`src/rtl/adc_pkg.sv`:
```
// adc_pkg: shared frame geometry and sequencer state encoding for the SPI ADC scanner.
package adc_pkg;
  localparam int ADC_FRAME_BITS = 16;
  localparam int ADC_ADDR_W = 3;
  localparam int ADC_FIRST_DATA_BIT = 4;
  localparam int ADC_ADDR_BIT_K0 = 2;
  typedef enum logic [1:0] {IDLE, SETUP, FRAME, GAP} state_e;
endpackage

```
`src/rtl/adc_spi_frame.sv`:
```
// adc_spi_frame: runs one 16-period SPI frame: SCLK divider, bit counter, address drive, data shift.
module adc_spi_frame import adc_pkg::*; #(
  parameter int DATA_W = 12,
  parameter int SCLK_DIV = 25
) (
  input  logic                  clk_i,
  input  logic                  rst_ni,
  input  logic                  start_i,
  input  logic [ADC_ADDR_W-1:0] addr_i,
  input  logic                  sdat_i,
  output logic                  sclk_o,
  output logic                  saddr_o,
  output logic                  done_o,
  output logic [DATA_W-1:0]     data_o
);
  localparam int DW = $clog2(SCLK_DIV);
  logic active_q, half_q, half_end;
  logic [DW-1:0] div_q;
  logic [3:0] k_q, kk;
  logic [ADC_ADDR_W-1:0] addr_q;
  logic [DATA_W-1:0] sh_q;
  assign half_end = div_q == DW'(SCLK_DIV - 1);
  assign kk = k_q - 4'(ADC_ADDR_BIT_K0);
  always_ff @(posedge clk_i or negedge rst_ni)
    if (!rst_ni) begin
      active_q <= 1'b0;
      half_q <= 1'b0;
      div_q <= '0;
      k_q <= '0;
      addr_q <= '0;
      sh_q <= '0;
    end else if (start_i) begin
      active_q <= 1'b1;
      half_q <= 1'b0;
      div_q <= '0;
      k_q <= '0;
      addr_q <= addr_i;
    end else if (active_q) begin
      div_q <= half_end ? '0 : div_q + 1'b1;
      if (half_end) begin
        half_q <= ~half_q;
        if (half_q) begin
          k_q <= k_q + 1'b1;
          active_q <= k_q != 4'(ADC_FRAME_BITS - 1);
        end
        // sample on the last cycle of the low half, just before SCLK rises
        if (!half_q && k_q >= 4'(ADC_FIRST_DATA_BIT)) sh_q <= {sh_q[DATA_W-2:0], sdat_i};
      end
    end
  assign sclk_o = !(active_q && !half_q);
  assign saddr_o = active_q && kk < 4'(ADC_ADDR_W) ? addr_q[2'(ADC_ADDR_W - 1) - kk[1:0]] : 1'b0;
  assign done_o = active_q && half_q && half_end && k_q == 4'(ADC_FRAME_BITS - 1);
  assign data_o = sh_q;
endmodule

```
`src/rtl/adc_scan_sequencer.sv`:
```
// adc_scan_sequencer: round-robin SPI ADC scan with address pipeline, per-channel averaging
// and coherent publish of the averaged array.
module adc_scan_sequencer import adc_pkg::*; #(
  parameter int NUM_CH = 7,
  parameter int DATA_W = 12,
  parameter int SCLK_DIV = 25,
  parameter int AVG_LOG2 = 2
) (
  input  logic                     c50m,
  input  logic                     reset_n,
  input  logic                     enable,
  output logic                     ADC_CS_N,
  output logic                     ADC_SCLK,
  output logic                     ADC_SADDR,
  input  logic                     ADC_SDAT,
  output logic [NUM_CH*DATA_W-1:0] adc_data,
  output logic                     data_valid,
  output logic                     sample_valid,
  output logic [2:0]               sample_ch,
  output logic [DATA_W-1:0]        sample_raw,
  output logic                     busy
);
  localparam int ACC_W = DATA_W + AVG_LOG2;
  localparam int CW = $clog2(2 * SCLK_DIV);
  localparam int RW = AVG_LOG2 + 1;
  state_e state_q, state_d;
  logic [CW-1:0] cnt_q;
  logic start, done, pub, primed_q;
  logic [ADC_ADDR_W-1:0] next_q, prev_q;
  logic [DATA_W-1:0] frame_data;
  logic [ACC_W-1:0] acc_q [NUM_CH];
  logic [RW-1:0] round_q;
  logic [NUM_CH*DATA_W-1:0] adc_data_q;
  logic data_valid_q, sample_valid_q;
  logic [2:0] sample_ch_q;
  logic [DATA_W-1:0] sample_raw_q;
  adc_spi_frame #(.DATA_W(DATA_W), .SCLK_DIV(SCLK_DIV)) u_frame (
    .clk_i(c50m), .rst_ni(reset_n), .start_i(start), .addr_i(next_q), .sdat_i(ADC_SDAT),
    .sclk_o(ADC_SCLK), .saddr_o(ADC_SADDR), .done_o(done), .data_o(frame_data)
  );
  always_comb begin
    state_d = state_q;
    start = 1'b0;
    case (state_q)
      IDLE: if (enable) state_d = SETUP;
      SETUP: if (cnt_q == CW'(SCLK_DIV - 1)) begin
        start = 1'b1;
        state_d = FRAME;
      end
      FRAME: if (done) state_d = GAP;
      GAP: if (cnt_q == CW'(2 * SCLK_DIV - 1)) state_d = enable ? SETUP : IDLE;
      default: state_d = IDLE;
    endcase
  end
  assign pub = round_q == RW'(1 << AVG_LOG2);
  always_ff @(posedge c50m or negedge reset_n)
    if (!reset_n) begin
      state_q <= IDLE;
      cnt_q <= '0;
      primed_q <= 1'b0;
      next_q <= '0;
      prev_q <= '0;
      round_q <= '0;
      adc_data_q <= '0;
      data_valid_q <= 1'b0;
      sample_valid_q <= 1'b0;
      sample_ch_q <= '0;
      sample_raw_q <= '0;
      for (int c = 0; c < NUM_CH; c++) acc_q[c] <= '0;
    end else begin
      state_q <= state_d;
      cnt_q <= state_d != state_q ? '0 : cnt_q + 1'b1;
      // data of the first frame after IDLE belongs to a stale address
      if (state_q == IDLE && enable) primed_q <= 1'b0;
      else if (done) primed_q <= 1'b1;
      if (done) begin
        prev_q <= next_q;
        next_q <= next_q == ADC_ADDR_W'(NUM_CH - 1) ? '0 : next_q + 1'b1;
      end
      sample_valid_q <= done && primed_q;
      if (done && primed_q) begin
        sample_ch_q <= prev_q;
        sample_raw_q <= frame_data;
      end
      data_valid_q <= pub;
      if (pub) round_q <= '0;
      else if (sample_valid_q && sample_ch_q == 3'(NUM_CH - 1)) round_q <= round_q + 1'b1;
      for (int c = 0; c < NUM_CH; c++)
        if (pub) begin
          adc_data_q[c*DATA_W +: DATA_W] <= DATA_W'(acc_q[c] >> AVG_LOG2);
          acc_q[c] <= '0;
        end else if (sample_valid_q && sample_ch_q == 3'(c)) acc_q[c] <= acc_q[c] + ACC_W'(sample_raw_q);
    end
  assign ADC_CS_N = !(state_q == SETUP || state_q == FRAME);
  assign busy = state_q != IDLE;
  assign adc_data = adc_data_q;
  assign data_valid = data_valid_q;
  assign sample_valid = sample_valid_q;
  assign sample_ch = sample_ch_q;
  assign sample_raw = sample_raw_q;
endmodule
```
`config.mk`:
```
export PLATFORM = ihp-sg13g2
export DESIGN_NAME = adc_scan_sequencer
export DESIGN_NICKNAME = d
export VERILOG_FILES = /design/src/rtl/adc_pkg.sv /design/src/rtl/adc_spi_frame.sv /design/src/rtl/adc_scan_sequencer.sv
export SDC_FILE = /design/constraint.sdc
export NUM_CORES = 1
export LEC_CHECK = 0
export BUFFER_PORTS_ARGS = -buffer_cell sg13g2_buf_2
export CAP_MARGIN = 20
export CORE_MARGIN = 25
export CORE_UTILIZATION = 30
export DETAILED_ROUTE_END_ITERATION = 16
export SETUP_SLACK_MARGIN = 0.15
export SLEW_MARGIN = 30
export SYNTH_ARGS = -nofsm -noshare
export SYNTH_HDL_FRONTEND = slang
export SYNTH_SLANG_ARGS = --single-unit
```
`constraint.sdc`:
```
create_clock -name c50m -period 5.6 [get_ports c50m]
set_input_delay 0.84 -clock c50m [delete_from_list [all_inputs] [get_ports c50m]]
set_output_delay 0.84 -clock c50m [all_outputs]
set_load 0.05 [all_outputs]
```
[Word-level counts from Yosys, hierarchy flattened]
Cells that the tools add are included.
Word-level totals
  flip-flop bits (word level): 243
  bits of input ports: 4
  word-level logic and storage cells: 141
Cells by class
  add/subtract/negate cells: 14
  magnitude comparators: 3
  eq/ne operators: 17
  muxes and demuxes: 45
  bitwise operators: 2
  reduce and logical (&&, ||, !) cells: 36
Operators by type and width (number)
  $mux W14: 14
  $add A14 B12 Y14: 7
  $reduce_bool A2 Y1: 12
  $mux W4: 4
  $eq A3 B3 Y1 const B: 5
  $logic_and A1 B1 Y1: 15
  $mux W5: 3
  $mux W1: 14
  $mux W3: 3
  $mux W2: 4
  $pmux W2 S4: 1
  $add A3 B1 Y3 const B: 2
  $add A6 B1 Y6 const B: 1
  $eq A3 B2 Y1 const B: 2
  $eq A6 B5 Y1 const B: 1
  $eq A6 B6 Y1 const B: 1
  $mux W6: 1
  $add A5 B1 Y5 const B: 1
  $eq A5 B5 Y1 const B: 1
  $add A4 B1 Y4 const B: 1
  $eq A2 B2 Y1 const B: 2
  $eq A4 B4 Y1 const B: 1
  $ge A4 B3 Y1 const B: 1
  $lt A4 B2 Y1 const B: 1
  16 further kinds: 19

[Logic depth before layout (Yosys ltp)]
Gate-level depths: netlist (run 1).
  word-level depth: 7
  mapped depth: 14

[Cells and area by module]
Synthesis (run 1) repeated with hierarchy kept, for this count alone.
Second synthesis, totals
  cells, all modules: 1440
  area, all modules: 24561.2 um2
By module, submodules not included
  adc_scan_sequencer: times used 1, cells each 1339, area each 22423.8 um2
  adc_spi_frame: times used 1, cells each 101, area each 2137.4 um2

[Least setup slack after synthesis (run 1)]
No wires, ideal clock.
  path kind: reg2reg
  start point: register sample_raw_q[0] (netlist: sample_raw[0])
  end point: register acc_q[13] (netlist name)
  arrival: 1.851 ns
  required time: 5.478 ns
  slack: 3.628 ns
  stages on the path, launching flop included: 14
  period minus slack after synthesis: 1.972 ns
  cell sequence: dfrbpq_1 buf_16 buf_16 nand3_1 a21o_2 a221oi_1 nand3b_1 nand4_1 a22oi_1 nor2_1 o21ai_1 a21oi_2 or3_1 a21oi_2
Between the ends
  cells in the longest elaborated chain, start to end: 3
Ends and longest elaborated chain
  start, declared: RTL line adc_scan_sequencer.sv:36  | logic [DATA_W-1:0] sample_raw_q;
  start signal, assigned: RTL line adc_scan_sequencer.sv:83  | sample_raw_q <= frame_data;
  $add A14 B12 Y14: RTL line adc_scan_sequencer.sv:92  | end else if (sample_valid_q && sample_ch_q == 3'(c)) acc_q[c] <= acc_q[c] + ACC_W'(sample_raw_q);
  $mux W14: RTL line adc_scan_sequencer.sv:92
  $mux W14: RTL line adc_scan_sequencer.sv:89  | if (pub) begin
  end signal, assigned by index: RTL line adc_scan_sequencer.sv:92
  end, declared: RTL line adc_scan_sequencer.sv:31  | logic [ACC_W-1:0] acc_q [NUM_CH];
Every way passes these cells. The select of a mux whose other input is x is not followed.
A chain may end at the register's enable or synchronous reset.

[Final worst setup path (run 1)]
  start point: register sample_raw_q[0] (netlist: sample_raw[0])
  end point: register acc_q[95] (netlist name)
Same word-level chain as after synthesis.

==> results.toml, run 1 <==
[floorplan]
fp.dieH_um = 334
start_util = 0.306
dieWidth_um = 334
core-area_um2 = 79400
num_io_pins = 109
num_tap_cells = 0
dieArea_um2 = 112000
num_rows = 74

[placed_design]
postPlaceCellArea_um2 = 25200
dp_hpwl_mm = 39.0
dpl.cell_count = 1574
place_ws_ns = 3.14
place.gp.congestion = 0.499
io_buffers = 108

[timing]
setup_viol = 0
holdWs_ns = 0.283
finalSetupTns_ns = 0
drv_fanout = 0
worst_slack_ns = 3.19
max_freq_ghz = 0.415
hold_viol = 0
tightest_slew_ns = 0.651
report.final.slew_viol_count = 0
rsz0062_at_grt = "no"
relSlewSlack = 0.740
worst_clock_skew_ns = 0.00567
fin_crit_sh = 0.431
period_needed_ns = 2.41

[power]
leakage_nw = 3420
vdd_drop_max_mv = 2.23
cellPowerDensity_nw_per_um2 = 156
finalPower_mw = 4.23

[drt]
ant_nets = 0
route.vias.total = 10400
metal2Wirelength_mm = 25.3
firstDrtPassIters = 5
avgViaCountPerCell = 6.42
post_drt_wl_per_cell_um = 30.7
wl_metal3_mm = 22.8
wl_metal4_mm = 1.41
drt_iter0_markers = 523
drc = 0
wirelength_mm = 49.5

[yosys]
synth_area_leaders = "dfrbpq_1, xnor2_1, mux2_1"
avgSynthCellArea_um2 = 16.7
synth_top_cell_by_area = "dfrbpq_1"
ys_warn_count = 1
ys_seq_area_frac = 0.491
synth_compound_area_frac = 0.0916
synthSimpleGateAreaFrac = 0.194
synth_cells = 1452
yosys-top-cells-count = "dfrbpq_1, nor2_1, nand2_1"
netlist.area_leader.share = 0.491
syn_area_um2 = 24200
synth-seq-cells = 243
synthXorXnorAreaFrac = 0.0976
synthMuxAreaShare = 0.0733
synth_fp_nets = 1456
synth_comb_area_leader = "simple AND/OR/NAND/NOR gates"
ys.flop_type = "dfrbpq_1"
yosysMostFrequentCell = "dfrbpq_1"
yosysUniqueCellTypes = 34

[global_route]
grt_first_pass_wirelength_mm = 76.1
grt_pass1_vias = 10600
track_usage = 0.0577
grt_max_degree = 9
grt_overflow = 0
antenna_found_initial = 0

[final_layout]
fin_util = 0.341
seq_area_um2 = 11900
final_nets = 1620
diodes = 0
multi_input_comb_area_um2 = 11100
stdcell_count = 1616
n_fill_cell = 5050
stdcell_area_um2 = 27100
drive_gt1_frac = 0.100
area_delta_synth_final_pct = 11.6

[clock_network]
clkSinkCount = 243
cts.clk_slew.worst_paths_ns = 0.03
cts_root_buf = "buf_16"
cts_made_buffers = 40
cts.repair.resized = 0
cts_tree = "built"
postCtsSetupRepairBufs = 0
cts.htree.levels = 3
worstSkewPairLatency_ns = 0.26
hold_buffers = 0
cts_max_path_buffers = 3

[worst_setup_path]
startpoint = "sample_raw[0]"
crit_path_max_fanout = 8
worstPathArrival_ns = 2.54
r2r_start = "sample_raw[0]"
cp-end-kind = "flip-flop"
path_class = "reg2reg"
required_ns = 5.73
startpoint_type = "flip-flop"

[hold_path]
min_from = "adc_data[18]"
min_path_type = "reg2reg"

[job]
max_cap_viol_count = 0

[outcome]
status = "complete, no violations"
-- critical path: stages, from the launching register on --
cell	delay (ns)
dfrbpq_1	0.24
buf_1	0.18
buf_1	0.17
a21o_1	0.15
a221oi_1	0.21
a221oi_1	0.17
o21ai_1	0.15
nand4_1	0.26
nand4_1	0.12
nand4_1	0.20
a21oi_1	0.13
xnor2_1	0.10
or3_1	0.14
a21oi_1	0.07
-- worst paths after layout --
kind / to / slack, ns / cells after the start
max in group asynchronous: adc_data[52] / 3.45 / 7
max reg2reg: acc_q[95] / 3.19 / 13
min: adc_data[18] / 0.28 / 2
max: acc_q[95] / 3.19 / 13
min reg2reg: adc_data[18] / 0.28 / 2
min in group asynchronous: acc_q[66] / 0.80 / 1
-- routing by layer --
| layer | part of all wire | global-route usage |
|---|---|---|
| Metal5 | 0 | 0 |
| Metal4 | 0.029 | 0.000493 |
| Metal3 | 0.46 | 0.0960 |
| Metal2 | 0.51 | 0.138 |
-- power breakdown --
group,internal [mW],switching (mW)
sequential,2.42,0.0332
combinational,0.0573,0.0896
clock,1.09,0.536
-- logic make-up (layout without fill, tap and decap cells) --
| kind of cell | after synthesis | count (layout) |
|---|---|---|
| AO/OA/AOI/OAI | 219 | 219 |
| AND/OR/NAND/NOR | 565 | 565 |
| XOR/XNOR | 163 | 163 |
| multiplexers | 98 | 98 |
| buffers and inverters | 164 | 328 |
| flip-flops | 243 | 243 |
-- layout make-up --
cell class	instances	share of cell area
inverter	48	0.00979
timing repair buffer	238	0.0711
sequential	243	0.440
clock buffer	42	0.0704
multi-input combinational	1045	0.409
-- registers in the layout (all words and copies together) (netlist names), 4 cells and up --
| name | cells |
|---|---|
| acc_q | 98 |
| sample_raw | 12 |
| u_frame.data_o | 12 |
| u_frame.div_q | 5 |
| adc_data | 84 |
| cnt_q | 6 |
| u_frame.k_q | 4 |
-- cell usage in the layout (no fill, tap or decap), drive strengths merged --
cell / count
and2: 22
a22oi: 11
or4: 4
and3: 17
nor3: 25
buf: 280
a221oi: 19
or2: 31
nor2b: 5
nand3b: 14
xor2: 34
nand2: 152
o21ai: 99
or3: 6
mux2: 98
nand2b: 15
nand3: 39
a21oi: 69
dfrbpq: 243
inv: 48
nor4: 9
and4: 1
a21o: 21
nor2: 210
nand4: 15
xnor2: 129
No activity file was read; power rests on OpenSTA's default activity.
==> inputs of run 2 (changes only) <==
==> constraint.sdc (replaced) <==
create_clock -name c50m -period 2.15 [get_ports c50m]
set_input_delay 0.3225 -clock c50m [delete_from_list [all_inputs] [get_ports c50m]]
set_output_delay 0.3225 -clock c50m [all_outputs]
set_load 0.05 [all_outputs]
==> run 2 against run 1 <==
Effect of this change: global-route usage grew 0.064 points; design area up 2.6%; die area unchanged; critical path depth is 1 higher; final cell count increased by 3.7%; via count rose by 2.3%; clock skew up 0.0021 ns; power grew to 2.6 times the previous value; largest cell class unchanged; clock-buffer cell count unchanged; combinational power rose to 2.6 times the previous value; core utilization up 0.88 points; critical path type unchanged.
==> results.toml, run 2 (synthesis results as in run 1) <==
[clock_network]
cts_root_buf = "buf_16"
cts_tree = "built"
cts.clk_slew.worst_paths_ns = 0.02
cts_max_path_buffers = 3
worstSkewPairLatency_ns = 0.26
cts_made_buffers = 40
cts.htree.levels = 3
clkSinkCount = 243
hold_buffers = 0

[global_route]
grt_pass1_vias = 10600
antenna_found_initial = 0
grt_overflow = 0
track_usage = 0.0583
grt_first_pass_wirelength_mm = 76.2
grt_max_degree = 9

[floorplan]
num_tap_cells = 0
core-area_um2 = 79400
fp.dieH_um = 334
num_io_pins = 109
dieWidth_um = 334
start_util = 0.306
dieArea_um2 = 112000
num_rows = 74

[timing]
relSlewSlack = 0.842
max_freq_ghz = 0.478
report.final.slew_viol_count = 0
period_needed_ns = 2.09
finalSetupTns_ns = 0
setup_viol = 0
drv_fanout = 0
fin_crit_sh = 0.974
rsz0062_at_grt = "yes"
tightest_slew_ns = 0.396
hold_viol = 0
worst_clock_skew_ns = 0.00779

[power]
leakage_nw = 3380
power.share.combinational = 0.035
cellPowerDensity_nw_per_um2 = 397
finalPower_mw = 11.0
power_frac_seq = 0.580
power.switching_mw = 1.71
p_int_mw = 9.30
sw_frac_of_total = 0.155
vdd_drop_max_mv = 7.17
power.clock.fraction = 0.384

[drt]
avgViaCountPerCell = 6.33
route.vias.total = 10600
drc = 0
firstDrtPassIters = 4
ant_nets = 0
wirelength_mm = 51.2
post_drt_wl_per_cell_um = 30.6
drt_iter0_markers = 520

[final_layout]
largest_register_ffs = 98
largest_register = "acc_q"
layout_commonest_cell = "dfrbpq_1"
drive_gt1_frac = 0.123
final_nets = 1679
diodes = 0
stdcell_area_um2 = 27800
final_cell_mix = "dfrbpq_1, nor2_1, buf_1, nand2_1, xnor2_1"
area_delta_synth_final_pct = 14.5

[worst_setup_path]
worstPathArrival_ns = 2.22
crit_path_max_fanout = 6
ff2ff_setup_slack_ns = 0.06
cp-end-kind = "flip-flop"
startpoint_type = "flip-flop"
required_ns = 2.28
path_class = "reg2reg"

[placed_design]
dp_hpwl_mm = 39.7
io_buffers = 108
place.gp.congestion = 0.500
postPlaceCellArea_um2 = 25400

[job]
max_cap_viol_count = 0

[outcome]
status = "complete, no violations"

[hold_path]
min_path_type = "in2reg"
run 2: area by class of cell:
class	count	area, µm²
multi-input cells	1045	11200
flip-flops and latches	243	11900
fillers	5031	51600
repair buffers	297	2510
inverters	48	269
clock buffers	42	1910
run 2: layer usage:
| metal | up-vias | wire, µm | global-route usage | part of all wire |
|---|---|---|---|---|
| Metal1 | 5459 | - | - | - |
| Metal2 | 4871 | 26200 | 0.138 | 0.51 |
| Metal3 | 274 | 23500 | 0.0983 | 0.46 |
| Metal4 | 6 | 1500 | 0.00102 | 0.029 |
| Metal5 | - | 33 | 0 | 0.00064 |
run 2: stage by stage:
stage | cells | util | hold slack (ns) | setup WS [ns]
2_1_floorplan | 1452 | - | 0.281 | 0.178
3_3_place_gp | 1596 | 0.320 | 0.275 | 0.123
3_5_place_dp | 1596 | 0.320 | 0.275 | 0.0582
4_1_cts | 1645 | 0.345 | 0.166 | 0.158
5_1_grt | 1675 | 0.350 | 0.168 | -0.0512
6_report | 1675 | 0.350 | 0.209 | 0.0566
run 2: critical path, cell delays in order, from the launching register on:
cell and delay, ns:
dfrbpq_2 0.21, buf_2 0.10, buf_8 0.08, nand3_1 0.09
nor2_1 0.10, or4_1 0.11, nand3_1 0.15, a221oi_1 0.31
buf_1 0.14, nor4_2 0.04, or3_1 0.19, o21ai_1 0.12
xnor2_1 0.13, a21o_1 0.14, a21oi_1 0.05
run 2: power by group through the flow:
stage          clock [mW]  combinational, mW  sequential, mW
4_1_cts              4.28              0.394            6.39
2_1_floorplan           0              0.288            6.40
5_1_grt              4.45              0.435            6.40
3_5_place_dp            0              0.391            6.43
6_report             4.23              0.389            6.39
3_3_place_gp            0              0.381            6.43
run 2: worst paths after layout:
| kind | startpoint | end | depth (start not counted) |
|---|---|---|---|
| min reg2reg | adc_data[54] | adc_data[54] | 2 |
| max in group asynchronous | reset_n | u_frame.div_q[3] | 4 |
| min in group asynchronous | reset_n | acc_q[66] | 1 |
| min | enable | primed_q | 2 |
| max reg2reg | sample_raw[0] | acc_q[67] | 14 |
| max | sample_raw[0] | acc_q[67] | 14 |
run 2: timing repair:
| action | in CTS | in global routing |
|---|---|---|
| pin swaps | 8 | 41 |
| setup buffers | 7 | 30 |
| resized for setup | 3 | 23 |
| endpoints found under the setup margin | 16 | 32 |
| gates cloned | 0 | 0 |
==> inputs of run 3 (changes only) <==
--- a/config.mk
+++ b/config.mk
@@ -5,11 +5,12 @@
 export SDC_FILE = /design/constraint.sdc
 export NUM_CORES = 1
 export LEC_CHECK = 0
-export BUFFER_PORTS_ARGS = -buffer_cell sg13g2_buf_2
 export CAP_MARGIN = 20
 export CORE_MARGIN = 25
 export CORE_UTILIZATION = 30
+export CTS_CLUSTER_DIAMETER = 200
 export DETAILED_ROUTE_END_ITERATION = 16
+export DONT_BUFFER_PORTS = 1
 export SETUP_SLACK_MARGIN = 0.15
 export SLEW_MARGIN = 30
 export SYNTH_ARGS = -nofsm -noshare
==> run 3 against run 2 <==
Effect of this change: the flow now finishes with violations (max-fanout violations); wire length fell by 2.5%; clock skew fell by 0.0012 ns; via count fell by 4.5%; non-clock buffer count fell by 147; hold slack got worse by 0.069 ns; clock-buffer cell count did not move; setup slack improved by 0.094 ns; sequential share of layout area rose by 2.1 points; critical path type unchanged; critical endpoint is now acc_q[39].
==> results.toml, run 3 (synthesis results as in run 1) <==
[global_route]
grt_overflow = 0
antenna_found_initial = 0
track_usage = 0.0568
grt_first_pass_wirelength_mm = 73.7
grt_pass1_vias = 9839
grt_max_degree = 244

[power]
vdd_drop_max_mv = 12.3
sw_frac_of_total = 0.157
power.clock.fraction = 0.387
cellPowerDensity_nw_per_um2 = 416
power.switching_mw = 1.72
p_int_mw = 9.28
leakage_nw = 3450
power_frac_seq = 0.581
power.share.combinational = 0.032

[placed_design]
place_ws_ns = 0.0544
io_buffers = 0
place.gp.congestion = 0.495
dp_hpwl_mm = 36.9

[drt]
firstDrtPassIters = 5
wirelength_mm = 49.9
post_drt_wl_per_cell_um = 32.7
route.vias.total = 10100
drc = 0
drt_iter0_markers = 632
avgViaCountPerCell = 6.63
ant_nets = 0

[worst_setup_path]
path_class = "reg2reg"
worstPathArrival_ns = 2.14
critical_path.top_delay_family = "compound AO/OA/AOI/OAI gates"
crit_chain = "buf_1, buf_8, a21o_1, a21o_1, a221oi_1, nand3b_1, a21o_1, a221oi_1, nand3b_1, or2_1, a221oi_1, or4_1"
required_ns = 2.29
startpoint = "sample_raw[0]"
critPathMaxStageDelay_ns = 0.22
crit_path_max_fanout = 6
r2r_end = "acc_q[39]"
ff2ff_setup_slack_ns = 0.15
path_buf_inv = 2
startpoint_type = "flip-flop"
r2r_cells = 12
cp.depth = 12
cp-end-kind = "flip-flop"
crit_end = "acc_q[39]"
crit_slowest_cell = "or4_1"
r2r_start = "sample_raw[0]"

[outcome]
status = "complete, but fails checks"
violations = "max-fanout violations"

[final_layout]
area_delta_synth_final_pct = 9.24
final_cell_mix = "dfrbpq_1, nor2_1, nand2_1, xnor2_1, buf_1"
seq_area_um2 = 11900
n_fill_cell = 5051
drive_gt1_frac = 0.0654
largest_register_ffs = 98
diodes = 0
final_nets = 1532
largest_register = "acc_q"
layout_commonest_cell = "dfrbpq_1"
multi_input_comb_area_um2 = 11200

[clock_network]
cts_made_buffers = 40
cts_root_buf = "buf_16"
worstSkewPairLatency_ns = 0.26
cts_max_path_buffers = 3
cts.htree.levels = 3
cts_tree = "built"
clkSinkCount = 243
cts.clk_slew.worst_paths_ns = 0.02
hold_buffers = 0

[floorplan]
dieArea_um2 = 112000
dieWidth_um = 334
start_util = 0.306
fp.dieH_um = 334
core-area_um2 = 79400
num_io_pins = 109
num_tap_cells = 0
num_rows = 74

[timing]
finalSetupTns_ns = 0
report.final.slew_viol_count = 0
worst_clock_skew_ns = 0.00659
fin_crit_sh = 0.930
max_freq_ghz = 0.500
drv_fanout = 1
rsz0062_at_grt = "yes"
worst_slack_ns = 0.151
hold_viol = 0
tightest_slew_ns = 1.18
period_needed_ns = 2.00
relSlewSlack = 0.530
setup_viol = 0

[hold_path]
min_path_type = "in2reg"

[job]
max_cap_viol_count = 0
-- run 3: through the flow --
stage | instance area [µm²] | power, mW | instances | util | hold WS [ns]
after CTS | 26100 | 11.0 | 1503 | 0.329 | 0.102
after global routing | 26500 | 11.3 | 1528 | 0.334 | 0.108
after floorplan | 24200 | 6.68 | 1452 | - | 0.281
after detailed placement | 24100 | 6.74 | 1456 | 0.304 | 0.297
after global placement | 24100 | 6.72 | 1456 | 0.304 | 0.293
final | 26500 | 11.0 | 1528 | 0.334 | 0.140
-- run 3: power groups by stage --
| stage | Combinational [mW] | Sequential, mW | Clock (mW) |
|---|---|---|---|
| 2_1_floorplan | 0.288 | 6.40 | 0 |
| 3_3_place_gp | 0.283 | 6.44 | 0 |
| 3_5_place_dp | 0.297 | 6.44 | 0 |
| 4_1_cts | 0.295 | 6.39 | 4.30 |
| 5_1_grt | 0.390 | 6.42 | 4.47 |
| 6_report | 0.352 | 6.40 | 4.26 |
-- run 3: how the worst min path moves through the flow --
stage	from	endpoint	slack, ns	cells after the start
after floorplan	round_q[1]	round_q[1]	0.28	1
after global placement	round_q[1]	round_q[1]	0.29	1
after detailed placement	prev_q[0]	sample_ch[0]	0.30	2
after CTS	enable	primed_q	0.10	1
after global routing	enable	primed_q	0.11	1
final	enable	primed_q	0.14	1
-- run 3: layout make-up --
cell class / instances / share of cell area
Clock buffer: 42 / 0.0719
Multi-Input combinational cell: 1045 / 0.422
Sequential cell: 243 / 0.450
Inverter: 48 / 0.0103
Timing Repair Buffer: 150 / 0.0465
-- run 3: timing repair --
action / 4_1_cts / 5_1_grt
setup buffers: 5 / 24
gates resized for setup: 9 / 31
endpoints found under the hold margin: 0 / 0
pin swaps: 4 / 40
endpoints found under the setup margin: 23 / 31
-- run 3: per-layer routing --
metal | up-vias | track usage | part of all wire | wire length (µm)
Metal1 | 5168 | - | - | -
Metal2 | 4680 | 0.137 | 0.52 | 25800
Metal5 | - | 0 | 0.000080 | 4
Metal4 | 2 | 0.000265 | 0.030 | 1510
Metal3 | 285 | 0.0943 | 0.45 | 22600
